==> src/rtl/gb_cpu_fetch.sv <==
`default_nettype none
// ============================================================================
// Module   : gb_cpu_fetch
// Brief    : Game Boy CPU opcode fetch stage. Owns the program counter, reads
//            opcode bytes, folds a 0xCB prefix into a second fetch and hands
//            {opcode, cb_prefix} to the sequencer over a valid/ready handshake.
// Revision : 1.0 - initial release
// ============================================================================
module gb_cpu_fetch #(
  parameter logic [15:0] RESET_PC = 16'h0000
) (
  input  logic        clk,
  input  logic        rst_n,
  output logic [15:0] mem_addr,
  output logic        mem_rd,
  input  logic [7:0]  mem_rdata,
  input  logic        mem_ready,
  output logic [7:0]  ir_opcode,
  output logic        ir_cb_prefix,
  output logic        ir_valid,
  input  logic        ir_ready,
  input  logic        pc_inc,
  input  logic        pc_load,
  input  logic [15:0] pc_load_val,
  input  logic        fetch_next,
  output logic [15:0] pc
);

  localparam logic [7:0] c_CB_PREFIX = 8'hCB;

  typedef enum logic [2:0] {
    S_IDLE     = 3'd0,
    S_FETCH    = 3'd1,
    S_CB_FETCH = 3'd2,
    S_VALID    = 3'd3,
    S_EXEC     = 3'd4
  } state_t;

  state_t      r_state;
  state_t      w_state_nxt;
  logic [15:0] w_pc_nxt;
  logic [7:0]  w_opcode_nxt;
  logic        w_cb_nxt;
  logic        w_valid_nxt;

  // Bus request is purely a function of state; address is always the PC.
  assign mem_rd   = (r_state == S_FETCH) || (r_state == S_CB_FETCH);
  assign mem_addr = pc;

  // Next-state and datapath updates; a PC redirect overrides everything else.
  always_comb begin
    w_state_nxt  = r_state;
    w_pc_nxt     = pc;
    w_opcode_nxt = ir_opcode;
    w_cb_nxt     = ir_cb_prefix;
    w_valid_nxt  = ir_valid;
    case (r_state)
      S_IDLE: w_state_nxt = S_FETCH;
      S_FETCH: begin
        if (mem_ready) begin
          w_pc_nxt = pc + 16'd1;
          if (mem_rdata == c_CB_PREFIX) begin
            w_state_nxt = S_CB_FETCH;
          end else begin
            w_opcode_nxt = mem_rdata;
            w_cb_nxt     = 1'b0;
            w_valid_nxt  = 1'b1;
            w_state_nxt  = S_VALID;
          end
        end
      end
      S_CB_FETCH: begin
        // A second CB byte here is a real CB-page opcode, not another prefix.
        if (mem_ready) begin
          w_pc_nxt     = pc + 16'd1;
          w_opcode_nxt = mem_rdata;
          w_cb_nxt     = 1'b1;
          w_valid_nxt  = 1'b1;
          w_state_nxt  = S_VALID;
        end
      end
      S_VALID: begin
        if (ir_ready) begin
          w_valid_nxt = 1'b0;
          w_state_nxt = S_EXEC;
        end
      end
      S_EXEC: begin
        if (pc_inc)     w_pc_nxt    = pc + 16'd1;
        if (fetch_next) w_state_nxt = S_FETCH;
      end
      default: w_state_nxt = S_IDLE;
    endcase

    // Redirect: drop any byte returned this cycle and refetch from the target.
    if (pc_load && (r_state != S_IDLE)) begin
      w_pc_nxt     = pc_load_val;
      w_opcode_nxt = ir_opcode;
      w_cb_nxt     = ir_cb_prefix;
      w_valid_nxt  = 1'b0;
      w_state_nxt  = S_FETCH;
    end
  end

  // State, PC and instruction register; async reset aborts any fetch in flight.
  always_ff @(posedge clk or negedge rst_n) begin
    if (!rst_n) begin
      r_state      <= S_IDLE;
      pc           <= RESET_PC;
      ir_opcode    <= 8'h00;
      ir_cb_prefix <= 1'b0;
      ir_valid     <= 1'b0;
    end else begin
      r_state      <= w_state_nxt;
      pc           <= w_pc_nxt;
      ir_opcode    <= w_opcode_nxt;
      ir_cb_prefix <= w_cb_nxt;
      ir_valid     <= w_valid_nxt;
    end
  end

endmodule
`default_nettype wire

==> config.mk <==
export PLATFORM = ihp-sg13g2
export DESIGN_NAME = gb_cpu_fetch
export DESIGN_NICKNAME = d
export VERILOG_FILES = /design/src/rtl/gb_cpu_fetch.sv
export SDC_FILE = /design/constraint.sdc
export NUM_CORES = 1
export LEC_CHECK = 0
export BUFFER_PORTS_ARGS = -buffer_cell sg13g2_buf_4
export CAP_MARGIN = 20
export CORE_MARGIN = 22
export CORE_UTILIZATION = 51
export DETAILED_ROUTE_END_ITERATION = 12
export PLACE_DENSITY = 0.94
export SLEW_MARGIN = 20
export SYNTH_ARGS = -nofsm -noshare
export SYNTH_HDL_FRONTEND = slang
export SYNTH_SLANG_ARGS = --single-unit
==> constraint.sdc <==
create_clock -name clk -period 1.45 [get_ports clk]
set_clock_uncertainty 0.2 [all_clocks]
set_input_delay 0.145 -clock clk [delete_from_list [all_inputs] [get_ports clk]]
set_output_delay 0.145 -clock clk [all_outputs]
set_load 0.005 [all_outputs]
==> impl_metrics.tcl <==
set metrics [dict create \
    run_status "completed" \
    cts_tree "done" \
    cpPeakStageDelay_ns 0.36 \
    fmax_ghz 0.7199 \
    maxCapViolCount 0 \
    cts-htree-levels 3 \
    slew_violations 0 \
    drt_first_pass_iters 4 \
    r2r_slack_ns 0.08 \
    holdCritPathClass "in -> reg" \
    crit_arrival_ns 1.29 \
    fanout_violations 0 \
    gr-total-overflow 0 \
    dp.cells 295 \
    end_kind "flip-flop" \
    io_pins 74 \
    num_antenna_cells 0 \
    die-area_mm2 0.01536 \
    netlist_area_mm2 0.003259 \
    slew_headroom_pct 86.96 \
    grt_first_pass_wirelength_um 13830 \
    antenna_found_initial 0 \
    drt_wl_total_um 8677 \
    hold_viol_final 0 \
    synth_nets 251 \
    antenna_left 0 \
    fp.dieH_um 123.9 \
    critPathKind "in -> reg" \
    setup_violations 0 \
    hold_start "ir_ready" \
    power_mw 2.659 \
    dp_hpwl_um 6229 \
    cts_root_buffer "buf_4" \
    wl_metal2_um 4865 \
    drt_iter0_markers 114 \
    grt_util_all_layers_pct 8.052 \
    worstReg2RegStart "r_state[1]$_DFFE_PN0P_" \
    finalCritPeriodShare_pct 95.80 \
    clkLatencyLatePin_ns 0.22 \
    slowest_stage "dlygate4sd3_1" \
    p_leak_nw 120.2 \
    drc_errors 0 \
    drive_gt1_share_pct 26.33 \
    syn_to_final_growth_pct 50.50 \
    yosysSeqAreaShare_pct 43.60 \
    clk_path_buf_depth 2 \
    yosys_warnings 1 \
    reg2reg_depth 5 \
    r2r-end "r_state[2]$_DFFE_PN0P_" \
    grt_pass1_vias 2061 \
    nNetsFinal 368 \
    initial_core_util_pct 54.10 \
    power-per-cell-area_mw_per_mm2 542.2 \
    syn-mean-instance-area_um2 14.81 \
    syn_inst 220 \
    gp_congestion 0.5534 \
    peakVddDrop_mv 6.364 \
    core_area_mm2 0.006024 \
    rows 20 \
    clkTransAtPathRegs_ns 0.04 \
    critPathRequiredTime_ns 1.35 \
    dr_wl_metal3_um 3380 \
    wire_per_inst_um 25.67 \
    tightest_slew_ns 0.3271 \
    port-buffer-count 73 \
    period_needed_ns 1.389 \
    layout_common_cells "buf_4, buf_1, o21ai_1, dfrbpq_1, dlygate4sd3_1" \
    metal4RoutedLength_um 432 \
    grt_max_degree 9 \
    viasPerCell 6.009 \
    synth-seq-cells 29 \
    path_cells "dlygate4sd3_1, buf_4, nand2b_1, nor4_2, o21ai_1, nand3_1, buf_8, mux2_1" \
    crit_path_start_kind "input pin" \
    worst_hold_slack_ns 0.01388 \
    clock-sinks 29 \
    critical_path_peak_fanout 7 \
    ys_types 29 \
    num_vias 2031 \
    layout_commonest_cell "buf_4" \
    die_width_um 123.9 \
    min_to "r_state[1]$_DFFE_PN0P_" \
    layout.cells.non_filler 338 \
    cts_buffers 9 \
    nWellTaps 0 \
    hold_depth 4 \
    final_util_pct 81.42 \
]
==> state kept, by name (all words and copies together) (netlist names) <==
signal	flops
ir_cb_prefix	1
ir_opcode	8
r_state	3
mem_addr	16
ir_valid	1
==> worst max-delay path by stage <==
stage	start	endpoint	slack, ns	cells after the start
global route	mem_addr[0]$_DFFE_PN0P_	mem_addr[14]$_DFFE_PN0P_	-0.00009	5
global placement	mem_addr[10]$_DFFE_PN0P_	mem_addr[13]$_DFFE_PN0P_	0.09	5
CTS	mem_rdata[7]	ir_opcode[0]$_DFFE_PN0P_	0.03	8
floorplan	mem_addr[0]$_DFFE_PN0P_	mem_addr[15]$_DFFE_PN0P_	0.19	6
finish	mem_rdata[2]	ir_opcode[0]$_DFFE_PN0P_	0.06	8
detailed placement	mem_addr[9]$_DFFE_PN0P_	mem_addr[13]$_DFFE_PN0P_	0.04	5
==> power breakdown <==
part	switching, mW	internal (mW)
sequential	0.0879	1.29
clock	0.190	0.232
combinational	0.363	0.495
==> metal layers <==
| metal | part of all wire, % | global-route usage, % |
|---|---|---|
| Metal3 | 39 | 10.92 |
| Metal2 | 56 | 22.57 |
| Metal5 | 0 | 0 |
| Metal4 | 5.0 | 0.2741 |
==> what timing repair did <==
item,CTS,global route
setup buffers,0,5
setup endpoints to repair,0,19
resized for setup,0,10
endpoints found under the hold margin,31,0
hold buffers,30,0
==> metrics by stage <==
stage	area [um^2]	setup TNS [ns]	worst slack [ns]
detailed placement	4267	0	0.03893
CTS	4904	0	0.02750
global placement	4267	0	0.08924
floorplan	3259	0	0.1941
finish	4904	0	0.06092
global route	4904	-0.00009281	-0.00009281
==> Yosys cell counts (all sizes together) <==
| master | count | area (um^2) |
|---|---|---|
| nand3b | 3 | 38.10 |
| and2 | 2 | 18.14 |
| nor2 | 6 | 43.55 |
| nand2 | 15 | 112.5 |
| nor2b | 2 | 18.14 |
| and3 | 1 | 12.70 |
| inv | 14 | 76.20 |
| nor4 | 5 | 65.32 |
| dfrbpq | 29 | 1421 |
| and4 | 2 | 29.03 |
| nand4 | 6 | 65.32 |
| or2 | 3 | 27.22 |
| or3 | 1 | 12.70 |
| nand2b | 9 | 81.65 |
| o21ai | 29 | 263.1 |
| buf | 30 | 292.1 |
| nor3 | 6 | 61.69 |
| a22oi | 8 | 86.79 |
| nand3 | 15 | 136.1 |
| mux2 | 8 | 145.2 |
| a21oi | 22 | 199.6 |
| a21o | 3 | 38.10 |
| a221oi | 1 | 14.52 |
==> area by class of cell <==
class                           count  area [um^2]
Timing Repair Buffer              136         1776
Multi-Input combinational cell    147         1484
Sequential cell                    29         1421
Fill cell                         219         1119
Clock buffer                        9        130.6
Inverter                           14        76.20
Clock inverter                      3        16.33
==> logic make-up (layout without fill, tap and decap cells) <==
family	Yosys count	after routing	share of synthesized area [%]
AO/OA/AOI/OAI	63	63	18.48
multiplexers	8	8	4.455
flip-flops	29	29	43.60
buffers and inverters	44	162	11.30
AND/OR/NAND/NOR	76	76	22.16
==> worst max-delay path, delay by kind of cell <==
kind                   cells  cell delay (ns)
AOI/OAI and AO/OA          1             0.10
and+or+nand+nor            3             0.34
buffers and inverters      3             0.55
muxes                      1             0.16
Power figures use the tool's default switching activity.
